$ cat src/rtl/priority_drain_encoder.sv
// priority_drain_encoder
// Captures a request vector and hands out the index of every set bit, one per
// valid/ready handshake, in priority order (highest index first by default,
// lowest index first with LSB_FIRST=1). Each emitted bit is cleared from the
// pending register until the vector is exhausted, then the block accepts the
// next vector. Index, last flag and remaining count are decoded from the
// registered pending bits only, so they stay stable while the consumer stalls.
module priority_drain_encoder #(
    parameter int WIDTH     = 8,
    parameter bit LSB_FIRST = 1'b0,
    localparam int IDX_W    = $clog2(WIDTH)
) (
    input  logic             clk,
    input  logic             rst,
    input  logic             flush,
    input  logic             in_valid,
    output logic             in_ready,
    input  logic [WIDTH-1:0] in_vec,
    output logic             out_valid,
    input  logic             out_ready,
    output logic [IDX_W-1:0] out_idx,
    output logic             out_last,
    output logic [IDX_W:0]   count,
    output logic             busy
);

    typedef enum logic [0:0] {
        IDLE  = 1'b0,
        DRAIN = 1'b1
    } state_t;

    state_t           state;
    state_t           state_next;
    logic [WIDTH-1:0] pending;
    logic [WIDTH-1:0] pending_next;

    // Decoded view of the pending register
    logic [IDX_W-1:0] sel_idx;
    logic [WIDTH-1:0] sel_mask;
    logic [IDX_W:0]   pop;

    // Number of bits still waiting to be emitted
    always_comb begin
        pop = '0;
        for (int i = 0; i < WIDTH; i++) begin
            pop = pop + (IDX_W+1)'(pending[i]);
        end
    end

    // Winning index: the scan runs towards the preferred end so the last hit wins
    always_comb begin
        sel_idx = '0;
        if (LSB_FIRST) begin
            for (int i = WIDTH - 1; i >= 0; i--) begin
                if (pending[i]) begin
                    sel_idx = IDX_W'(i);
                end
            end
        end else begin
            for (int i = 0; i < WIDTH; i++) begin
                if (pending[i]) begin
                    sel_idx = IDX_W'(i);
                end
            end
        end
        sel_mask = WIDTH'(1) << sel_idx;
    end

    // Next state, next pending value and all handshake-side outputs
    always_comb begin
        state_next   = state;
        pending_next = pending;
        in_ready     = 1'b0;
        out_valid    = 1'b0;
        out_idx      = '0;
        out_last     = 1'b0;
        count        = '0;
        busy         = 1'b0;

        case (state)
            IDLE: begin
                in_ready = 1'b1;
                if (in_valid) begin
                    // An all-zero vector is swallowed here and never reaches DRAIN
                    pending_next = in_vec;
                    if (in_vec != '0) begin
                        state_next = DRAIN;
                    end
                end
            end
            DRAIN: begin
                out_valid = 1'b1;
                busy      = 1'b1;
                out_idx   = sel_idx;
                count     = pop;
                out_last  = (pop == (IDX_W+1)'(1));
                if (out_ready) begin
                    pending_next = pending & ~sel_mask;
                    if (pop == (IDX_W+1)'(1)) begin
                        state_next = IDLE;
                    end
                end
            end
            default: begin
                state_next   = IDLE;
                pending_next = '0;
            end
        endcase

        // Abort wins over both a simultaneous accept and a simultaneous handshake
        if (flush) begin
            pending_next = '0;
            state_next   = IDLE;
        end
    end

    // State and pending register; reset clears both without waiting for a clock
    always_ff @(posedge clk or posedge rst) begin
        if (rst) begin
            state   <= IDLE;
            pending <= '0;
        end else begin
            state   <= state_next;
            pending <= pending_next;
        end
    end

endmodule

$ cat config.mk
export PLATFORM = ihp-sg13g2
export DESIGN_NAME = priority_drain_encoder
export DESIGN_NICKNAME = d
export VERILOG_FILES = /design/src/rtl/priority_drain_encoder.sv
export SDC_FILE = /design/constraint.sdc
export NUM_CORES = 1
export LEC_CHECK = 0
export ABC_CLOCK_PERIOD_IN_PS = 2190
export BUFFER_PORTS_ARGS = -buffer_cell sg13g2_buf_2
export CORE_AREA = 24 24 87 90
export DETAILED_ROUTE_END_ITERATION = 7
export DIE_AREA = 0 0 111 114
export PLACE_DENSITY = 0.65
export RECOVER_POWER = 100
export SLEW_MARGIN = 20
export SYNTH_ARGS = -nofsm -noshare
export SYNTH_HDL_FRONTEND = slang
export SYNTH_SLANG_ARGS = --single-unit
$ cat constraint.sdc
create_clock -name clk -period 2.19 [get_ports clk]
set_input_delay 0.438 -clock clk [delete_from_list [all_inputs] [get_ports clk]]
set_output_delay 0.438 -clock clk [all_outputs]
set_load 0.01 [all_outputs]
# After elaboration in Yosys (flattened, before gate mapping)
# Index checks and enable logic that the tools add are counted.
[word_totals]
regBits = 9
wordCells = 40
output_inout_bits = 11
[classes]
add_sub_neg = 7
n_shift = 1
mux = 22
bitwise_logic = 3
eq_ne = 3
n_reduce_logical = 2
[ops]
columns = ["cell", "count"]
rows = [
  ["$mux W8", 3],
  ["$mux W3", 7],
  ["$add A4 B1 Y4", 4],
  ["$pmux W8 S2", 1],
  ["$mux W1", 9],
  ["$and A8 B8 Y8", 1],
  ["$not A8 Y8", 1],
  ["$reduce_bool A8 Y1", 1],
  ["$shl A1 B3 Y8 const A", 1],
  ["$ne A3 B3 Y1 const B", 2],
  ["$add A3 B1 Y4", 1],
  ["$eq A4 B1 Y1 const B", 1],
  ["$mux W4", 1],
  ["$add A2 B1 Y3", 1],
  ["$add A1 B1 Y2", 1],
  ["$pmux W1 S2", 1],
  ["$reduce_and A2 Y1", 1],
  ["$not A1 Y1", 1],
]

# Depth between registers and ports, before layout
# Gate-level depths: netlist of run 1.
[logic_depth]
ltp_word = 13
ltp_mapped = 8
mapped_depth_nobuf = 6

# Worst setup path before layout of run 1
# No wires, ideal clock.
[synth_timing]
kind = "flip-flop to output port"
from = "reg pending[0]"
to = "out count[1]"
path_buffers = 1
arrival_time_ns = 1.055
setup_slack_ns = 0.697
stages_incl_launch_ff = 8
path_cell_list = "dfrbpq_1 -> buf_8 -> xor2_1 -> xnor2_1 -> mux2_2 -> nand4_1 -> xor2_1 -> nor2_1"
[synth_via]
elab_chain_cells = 8
[synth_rtl]
columns = ["item", "line", "text"]
rows = [
  ["start: declaration", "34", "logic [WIDTH-1:0] pending;"],
  ["start signal: assignment", "124", "pending <= pending_next;"],
  ["$add A1 B1 Y2", "46", "pop = pop + (IDX_W+1)'(pending[i]);"],
  ["$add A2 B1 Y3", "46", ""],
  ["$add A3 B1 Y4", "46", ""],
  ["$add A4 B1 Y4 (4 in a row)", "46", ""],
  ["$mux W4", "80", "case (state)"],
  ["end: declaration", "23", "output logic [IDX_W:0] count,"],
]
# No other way between the ends.

# Final worst setup path of run 1
[layout_timing]
from = "reg pending[1]"
to = "out out_last"
[layout_via]
elab_chain_cells = 9
[layout_rtl]
columns = ["item", "line", "text"]
rows = [
  ["$add A1 B1 Y2", "46", ""],
  ["$add A2 B1 Y3", "46", ""],
  ["$add A3 B1 Y4", "46", ""],
  ["$add A4 B1 Y4 (4 in a row)", "46", ""],
  ["$eq A4 B1 Y1", "96", "out_last = (pop == (IDX_W+1)'(1));"],
  ["$mux W1", "80", ""],
  ["end: declaration", "22", "output logic out_last,"],
]
# No other way between the ends.

==> results.toml, run 1 <==
[place]
io_buffers = 23
gp_congestion = 0.4994
dp_hpwl_mm = 3.218

[yosys]
synthMuxAreaShare_pct = 1.226
synthSimpleGateAreaFrac_pct = 34.23
syn_area_per_cell_um2 = 11.88
ys_seq_area_share_pct = 27.09
synth_comb_area_leader = "simple AND/OR/NAND/NOR gates"
synth_top_cell_by_area = "dfrbpq_1"
synth_nets = 150
synthTopCellsByArea = "dfrbpq_1 (27%), o21ai_1 (7.8%), nor2_1 (7.1%)"
ys_types = 25
yosysWarnings = 1
synthFlopType = "dfrbpq_1"
synth_top_area_share_pct = 27.09
synth_xor_area_share_pct = 7.136
yosys-top-cells-count = "nor2_1 (16), o21ai_1 (14), inv_1 (12), nand2_1 (12), a21oi_1 (10)"
yosys.cell_count.top_type = "nor2_1"
syn_area_um2 = 1628
synth-seq-cells = 9
synth-compound-area-share_pct = 21.62
netlist_instances = 137

[pwr]
p_per_area_nw_per_um2 = 252.1
ir_drop_mv = 1.667
power_leakage_nw = 124.0

[die]
dieArea_um2 = 12650
tapCellCount = 0
die_w_um = 111
io-pin-count = 24
initial_core_util_pct = 42.80
num_rows = 16
die_y_um = 114
core_um2 = 3803

[cts]
hold_buffers = 0
cts.sinks = 9
ctsResizeCount = 0
cts_tree = "built"
path_clk_slew_ns = 0.06
numCtsBuffers = 3
clk-insertion-delay-late_ns = 0.16
root_buffer = "buf_2"
h-tree-depth = 1
cts_setup_buffers = 0
clock_path_buffers = 2

[worst_setup_path]
reg2reg_from = "pending[1]$_DFFE_PP0P_"
worstReg2RegEnd = "state$_DFF_PP0_"
cpPeakStageDelay_ns = 0.26
worstSetupPathType = "register to primary output"
r2r_cells = 5
reg2reg_slack_ns = 0.81
crit_slowest_cell = "dfrbpq_1"
cp.arrival_ns = 1.50
cp-end-kind = "primary output"
crit_required_ns = 1.75
startpoint = "pending[1]$_DFFE_PP0P_"
crit_end = "out_last"
start_kind = "register"
path_cells = "xor2_1, xnor2_1, xnor2_1, o21ai_1, o21ai_1, and3_1, buf_2"
cp_max_fo = 8

[timing]
max_freq_mhz = 516.5
clock_skew_ns = 0.006302
hold_violations = 0
tns_ns = 0
slew_viol_final = 0
tightestPinTransition_ns = 0.3122
drv_fanout = 0
setup_viol = 0
fin_crit_sh_pct = 88.42
rsz0062_at_grt = "false"
fin_crit_ns = 1.936
relSlewSlack_pct = 87.55
worst_hold_slack_ns = 0.3608

[detailed_routing]
dr.pass1.iters = 4
drt_iter0_markers = 91
wl_per_cell_um = 23.52
vias_per_cell = 6.078
final_antenna_net_count = 0
drc = 0
wl_mm = 3.904
vias = 1009

[finish]
area_growth_pct = 13.49
fin_nets = 180
fillers = 261
drive_gt1_share_pct = 10.24
antennaDiodeCount = 0

[grt]
grt_max_degree = 9
grt_pass1_vias = 1043
grt_overflow_total = 0
antenna_found_initial = 0
track_usage_pct = 4.470
grt_pass1_wl_mm = 6.379

[hold_path]
hold_depth = 2
hp-class = "register to register"

[job]
cap_violations = 0

[outcome]
status = "finished, final reports clean"
## routing by layer
layer   global-route usage, %  part of all wire, %  wire [um]  vias to the layer above
Metal1                      -                    -          -                      532
Metal2                  11.57                   54       2108                      452
Metal3                  6.934                   43       1694                       25
Metal4                      0                  2.6        101                        0
Metal5                      0                    0          0                        -
## power breakdown
part	internal, W	switching [W]	total [W]
clock	0.0000287	0.0000396	0.0000684
sequential	0.000236	0.0000120	0.000248
combinational	0.0000630	0.0000864	0.000149
## critical path, delay by kind of cell (launching register included)
| kind | cells | cell delay [ns] |
|---|---|---|
| xor+xnor | 3 | 0.68 |
| flops | 1 | 0.26 |
| compound gates | 2 | 0.16 |
| simple gates | 1 | 0.15 |
| buf+inv | 1 | 0.09 |
## placed cells by master, fill, tap and decap left out, types with 4 or more instances in the layout
cell      synthesis  layout
o21ai_1          14      14
nor2_1           16      16
nand2b_1          7       7
inv_1            12      13
xnor2_1           5       5
dfrbpq_1          9       9
and2_1            5       5
a22oi_1           5       5
nor3_1            6       6
nor4_1            4       4
buf_1             6      20
a21oi_1          10      10
a21o_1            4       4
buf_2             1      16
nand2_1          12      12
## stage by stage
stage / instance area (um2) / power (W) / instances / util (%) / setup slack, ns
floorplan: 1628 / 0.0003574 / 137 / - / 0.6966
global placement: 1833 / 0.0004021 / 162 / 48.19 / 0.5308
detailed placement: 1833 / 0.0004035 / 162 / 48.19 / 0.4788
CTS: 1865 / 0.0004702 / 166 / 49.05 / 0.2775
global route: 1847 / 0.0004958 / 166 / 48.57 / 0.02047
finish: 1847 / 0.0004657 / 166 / 48.57 / 0.2537
## state kept, by name, summed over array words and instances (netlist names)
register	flops
pending	8
state	1
## cell families (layout without fill, tap and decap cells)
| kind of cell | after synthesis | in the layout |
|---|---|---|
| flip-flops | 9 | 9 |
| XOR/XNOR | 8 | 8 |
| multiplexers | 1 | 1 |
| AND/OR/NAND/NOR | 64 | 64 |
| AO/OA/AOI/OAI | 35 | 35 |
| buffers and inverters | 20 | 49 |
## how the worst min path moves through the flow
stage                           startpoint                      to  slack, ns
floorplan           pending[0]$_DFFE_PP0P_  pending[0]$_DFFE_PP0P_       0.35
global placement    pending[7]$_DFFE_PP0P_  pending[7]$_DFFE_PP0P_       0.33
detailed placement  pending[7]$_DFFE_PP0P_  pending[7]$_DFFE_PP0P_       0.34
CTS                 pending[7]$_DFFE_PP0P_  pending[7]$_DFFE_PP0P_       0.36
global route        pending[7]$_DFFE_PP0P_  pending[7]$_DFFE_PP0P_       0.38
finish              pending[7]$_DFFE_PP0P_  pending[7]$_DFFE_PP0P_       0.36
## cell type report
| cell class | count | area (um2) | share of cell area, % |
|---|---|---|---|
| multi-input cells | 108 | 1045 | 56.58 |
| flip-flops and latches | 9 | 440.9 | 23.87 |
| repair buffers | 33 | 263.1 | 14.24 |
| inverters | 12 | 65.32 | 3.536 |
| clock buffers | 3 | 27.22 | 1.473 |
| clock inverters | 1 | 5.443 | 0.2947 |
No activity file was read; power rests on OpenSTA's default activity.
==> run 2, diff against run 1 <==
CELL_PAD_IN_SITES_DETAIL_PLACEMENT = 1   (was default)
CELL_PAD_IN_SITES_GLOBAL_PLACEMENT = 1   (was default)
CTS_BUF_LIST = sg13g2_buf_4   (was default)
PLACE_DENSITY = 0.84   (was 0.65)
SETUP_SLACK_MARGIN = 0.5   (was default)
==> run 2 against run 1 <==
Net effect:
- global-route usage rose by 0.56 points
- cell count grew 6.0%
- die area stayed put
- first-iteration DRC count decreased by 3.3%
- clock-buffer cell count unchanged
- critical endpoint is now count[1]
- largest power group unchanged
==> results.toml, run 2 (synthesized netlist as in run 1, its figures left out) <==
[detailed_routing]
drc = 0
wl_per_cell_um = 26.87
final_antenna_net_count = 0
vias = 1118
dr.pass1.iters = 4
wl_mm = 4.729
drt_iter0_markers = 88
vias_per_cell = 6.352

[pwr]
ir_drop_mv = 1.539
finalPower_w = 0.0005232
p_per_area_nw_per_um2 = 263.1
power_leakage_nw = 101.7

[grt]
grt_pass1_wl_mm = 7.178
antenna_found_initial = 0
track_usage_pct = 5.029
grt_overflow_total = 0
grt_max_degree = 9
grt_pass1_vias = 1105

[cts]
path_clk_slew_ns = 0.04
hold_buffers = 0
cts.sinks = 9
root_buffer = "buf_4"
clock_path_buffers = 2
numCtsBuffers = 3
clk-insertion-delay-late_ns = 0.17
h-tree-depth = 1
cts_tree = "built"

[finish]
final_common_cell = "buf_1"
final_area_um2 = 1989
top_regs = "pending x8, state x1"
most-common-layout-cells = "buf_1 (26), nor2_1 (16), buf_2 (15)"
area_growth_pct = 22.18
largest_reg_flops = 8
fillers = 303
top_register = "pending"
antennaDiodeCount = 0
drive_gt1_share_pct = 14.77
fin_nets = 190

[place]
dp_hpwl_mm = 3.678
io_buffers = 23
place_area_um2 = 1833
gp_congestion = 0.4814

[die]
die_y_um = 114
tapCellCount = 0
core_um2 = 3803
dieArea_um2 = 12650
die_w_um = 111
initial_core_util_pct = 42.80
io-pin-count = 24
num_rows = 16

[worst_setup_path]
crit_slowest_cell = "dfrbpq_1"
start_kind = "register"
crit_required_ns = 1.75
cp.arrival_ns = 1.36
path_cells = "buf_1, a21oi_1, a221oi_1, buf_1, nand2_2, nor2_1, xor2_1, nor2_1, buf_2"
cp_max_fo = 7
cp_top_family = "buffers and inverters"
path_buf_inv = 3
cpPeakStageDelay_ns = 0.21
cp-end-kind = "primary output"
worstSetupPathType = "register to primary output"

[timing]
drv_fanout = 0
tns_ns = 0
rsz0062_at_grt = "true"
max_freq_mhz = 554.8
fin_crit_ns = 1.803
clock_skew_ns = 0.004658
setup_viol = 0
slew_viol_final = 0
worst_hold_slack_ns = 0.3794
tightestPinTransition_ns = 0.2973
relSlewSlack_pct = 88.14
hold_violations = 0
fin_crit_sh_pct = 82.31

[hold_path]
hp-class = "register to register"

[job]
cap_violations = 0

[outcome]
status = "finished, final reports clean"
## run 2: cell count changes in the layout (fill, tap and decap cells not counted)
cell,before,now
buf_1,20,26
buf_2,16,15
buf_4,0,3
buf_8,0,2
dfrbpq_1,9,6
dfrbpq_2,0,3
nand2_1,12,11
nand2_2,0,1
nor3_1,6,5
nor3_2,0,1
## run 2: final timing paths
check	startpoint	cells after the start	slack, ns	end
setup / recovery	pending[1]$_DFFE_PP0P_	9	0.39	count[1]
hold reg to reg	pending[4]$_DFFE_PP0P_	2	0.38	pending[4]$_DFFE_PP0P_
setup reg to reg	pending[1]$_DFFE_PP0P_	7	0.88	state$_DFF_PP0_
min in group asynchronous	rst	2	0.54	pending[0]$_DFFE_PP0P_
hold / removal	pending[4]$_DFFE_PP0P_	2	0.38	pending[4]$_DFFE_PP0P_
max in group asynchronous	rst	3	1.37	pending[4]$_DFFE_PP0P_
## run 2: timing repair
action / 4_1_cts / 5_1_grt
setup endpoints to repair: 4 / 4
gates resized for setup: 6 / 5
setup buffers: 7 / 3
pin swaps: 6 / 5
gates cloned: 0 / 0
hold endpoints to repair: 0 / 0
## run 2: metrics by stage
stage	util [%]	std cells	setup WS (ns)
finish	52.29	176	0.3875
floorplan	-	137	0.6966
global route	52.29	176	0.2141
CTS	52.00	173	0.4530
detailed placement	48.19	162	0.4508
global placement	48.19	162	0.4814
## run 2: layer usage
metal   routed length [um]  up-vias  GRT usage, %
Metal3                1983       44         7.445
Metal5                   0        -             0
Metal1                   -      554             -
Metal2                2616      520         13.50
Metal4                 129        0             0
## run 2: worst reg2reg max path, delay by kind of cell, from the launching register on
kind,cells,stage delay [ns]
buffers and inverters,2,0.14
flip-flops,1,0.21
AO/OA/AOI/OAI,2,0.26
XOR/XNOR,3,0.56
## run 2: area by class of cell
class	instances	area, um2	area share (%)
Multi-Input combinational cell	108	1056	53.10
Sequential cell	9	446.3	22.45
Clock inverter	1	5.443	0.2737
Timing Repair Buffer	43	372.0	18.70
Clock buffer	3	43.55	2.190
Inverter	12	65.32	3.285
## run 2: where the power goes
group / switching [W] / internal [W] / total [W]
Combinational: 0.000101 / 0.0000801 / 0.000181
Clock: 0.0000408 / 0.0000517 / 0.0000925
Sequential: 0.0000112 / 0.000238 / 0.000249
==> run 3, diff against run 2 <==
ABC_CLOCK_PERIOD_IN_PS = 1890   (was 2190)
CORE_AREA = default   (was 24 24 87 90)
CORE_MARGIN = 24   (was default)
CORE_UTILIZATION = 41   (was default)
DIE_AREA = default   (was 0 0 111 114)
PLACE_DENSITY = 0.83   (was 0.84)
clock period = 1.89 ns   (was 2.19 ns; I/O delays follow)
==> run 3 against run 2 <==
Net effect:
- die area fell by 2.6%
- clock power is 17% higher
- clock-buffer cell count did not move
- register-to-register slack got worse by 0.76 ns
- setup slack worse by 0.27 ns
- sequential share of layout area is 1.9 points lower
- worst hold slack got worse by 0.0029 ns
- critical path type unchanged
- critical endpoint is now count[2]
- largest power group unchanged
==> results.toml, run 3 (synthesized netlist as in run 1, its figures left out) <==
[worst_setup_path]
start_kind = "register"
cp-end-kind = "primary output"
cp_max_fo = 8
worstSetupPathType = "register to primary output"
cp.arrival_ns = 1.40
crit_required_ns = 1.51

[place]
gp_congestion = 0.4830
place_inst = 162
dp_hpwl_mm = 3.849
dpl_worst_slack_ns = 0.1249
io_buffers = 23

[finish]
most-common-layout-cells = "buf_1 (41), buf_2 (24), nor2_1 (16)"
final_cells = 200
final_common_cell = "buf_1"
top_regs = "pending x8, state x1"
register_area_um2 = 450.0
area_growth_pct = 34.45
antennaDiodeCount = 0
fin_nets = 214
largest_reg_flops = 8
multiInputGateArea_um2 = 1060
final_util_pct = 57.54
fillers = 303
top_register = "pending"
drive_gt1_share_pct = 19.50

[die]
num_rows = 16
io-pin-count = 24
dieArea_um2 = 12320
tapCellCount = 0
core_um2 = 3803
die_y_um = 111.0
die_w_um = 111.0
initial_core_util_pct = 42.80

[hold_path]
hp-class = "primary input to register"

[timing]
slew_viol_final = 0
setup_viol = 0
setup_slack_ns = 0.1151
clock_skew_ns = 0.003344
fin_crit_ns = 1.775
max_freq_mhz = 563.4
tightestPinTransition_ns = 0.3209
rsz0062_at_grt = "true"
drv_fanout = 0
fin_crit_sh_pct = 93.91
hold_violations = 0
relSlewSlack_pct = 87.20

[grt]
grt_pass1_wl_mm = 8.812
antenna_found_initial = 0
grt_pass1_vias = 1257
grt_overflow_total = 0
grt_max_degree = 9
track_usage_pct = 6.414

[pwr]
internal_power_w = 0.0004519
comb_power_share_pct = 39.0
power_leakage_nw = 86.08
swShare_pct = 30.99
p_switching_w = 0.0002030
power_frac_clock_pct = 16.5
seqPwrFrac_pct = 44.5
ir_drop_mv = 2.089
p_per_area_nw_per_um2 = 299.3

[cts]
cts_tree = "built"
root_buffer = "buf_4"
numCtsBuffers = 3
clk-insertion-delay-late_ns = 0.17
path_clk_slew_ns = 0.04
clock_path_buffers = 2
h-tree-depth = 1
cts.sinks = 9

[detailed_routing]
drt_iter0_markers = 179
vias = 1301
vias_per_cell = 6.505
wl_per_cell_um = 30.28
final_antenna_net_count = 0
wl_mm = 6.055
drc = 0
dr.pass1.iters = 4

[job]
cap_violations = 0

[outcome]
status = "finished, final reports clean"
-- run 3: changes by cell type in the layout (fill, tap and decap cells not counted), sizes merged --
cell	before	now
buf	46	70
-- run 3: critical path, cell delays in order, from the launching register on --
cell and delay [ns]:
dfrbpq_2 0.23, buf_2 0.12, nor3_1 0.06, a221oi_1 0.20
buf_1 0.13, nand2_2 0.09, a21oi_1 0.13, a21oi_2 0.09
a21oi_2 0.08, buf_2 0.09
-- run 3: power by group through the flow --
stage	registers [W]	clock network [W]	logic [W]
floorplan	0.000285	0	0.000129
global placement	0.000292	0	0.000176
global route	0.000293	0.000118	0.000280
CTS	0.000291	0.000107	0.000221
finish	0.000291	0.000108	0.000255
detailed placement	0.000294	0	0.000182
-- run 3: worst paths after layout --
path / startpoint / cells past startpoint / to / slack [ns]
setup / recovery: pending[5]$_DFFE_PP0P_ / 9 / count[2] / 0.12
hold / removal: flush / 2 / state$_DFF_PP0_ / 0.38
setup reg to reg: pending[5]$_DFFE_PP0P_ / 16 / state$_DFF_PP0_ / 0.12
hold reg to reg: pending[7]$_DFFE_PP0P_ / 2 / pending[7]$_DFFE_PP0P_ / 0.38
max in group asynchronous: rst / 3 / pending[4]$_DFFE_PP0P_ / 1.13
min in group asynchronous: rst / 2 / pending[0]$_DFFE_PP0P_ / 0.49
-- run 3: final cells by class --
cell class              count  area share [%]
multi-input cells         108           48.42
repair buffers             67           25.70
flip-flops and latches      9           20.56
inverters                  12           3.068
clock buffers               3           1.990
clock inverters             1          0.2488
-- run 3: timing repair --
action,4_1_cts,5_1_grt
setup buffers,21,13
pin swaps,10,10
endpoints found under the setup margin,8,9
hold buffers,0,0
resized for setup,14,7
-- run 3: routing by layer --
layer / share of wire [%] / wire length (um) / GRT usage, % / vias to the layer above
Metal5: 0.083 / 5 / 0 / -
Metal4: 6.7 / 405 / 0.07713 / 2
Metal3: 41 / 2507 / 8.419 / 76
Metal2: 52 / 3137 / 18.43 / 623
Metal1: - / - / - / 600
-- run 3: per-stage QoR --
step	total power, W	hold WS, ns	instance area [um2]	setup TNS [ns]
4_1_cts	0.0006193	0.3649	2107	0
3_3_place_gp	0.0004682	0.3504	1840	0
6_report	0.0006549	0.3765	2188	0
3_5_place_dp	0.0004761	0.3604	1840	0
2_1_floorplan	0.0004143	0.3530	1633	0
5_1_grt	0.0006904	0.3790	2188	-0.02596
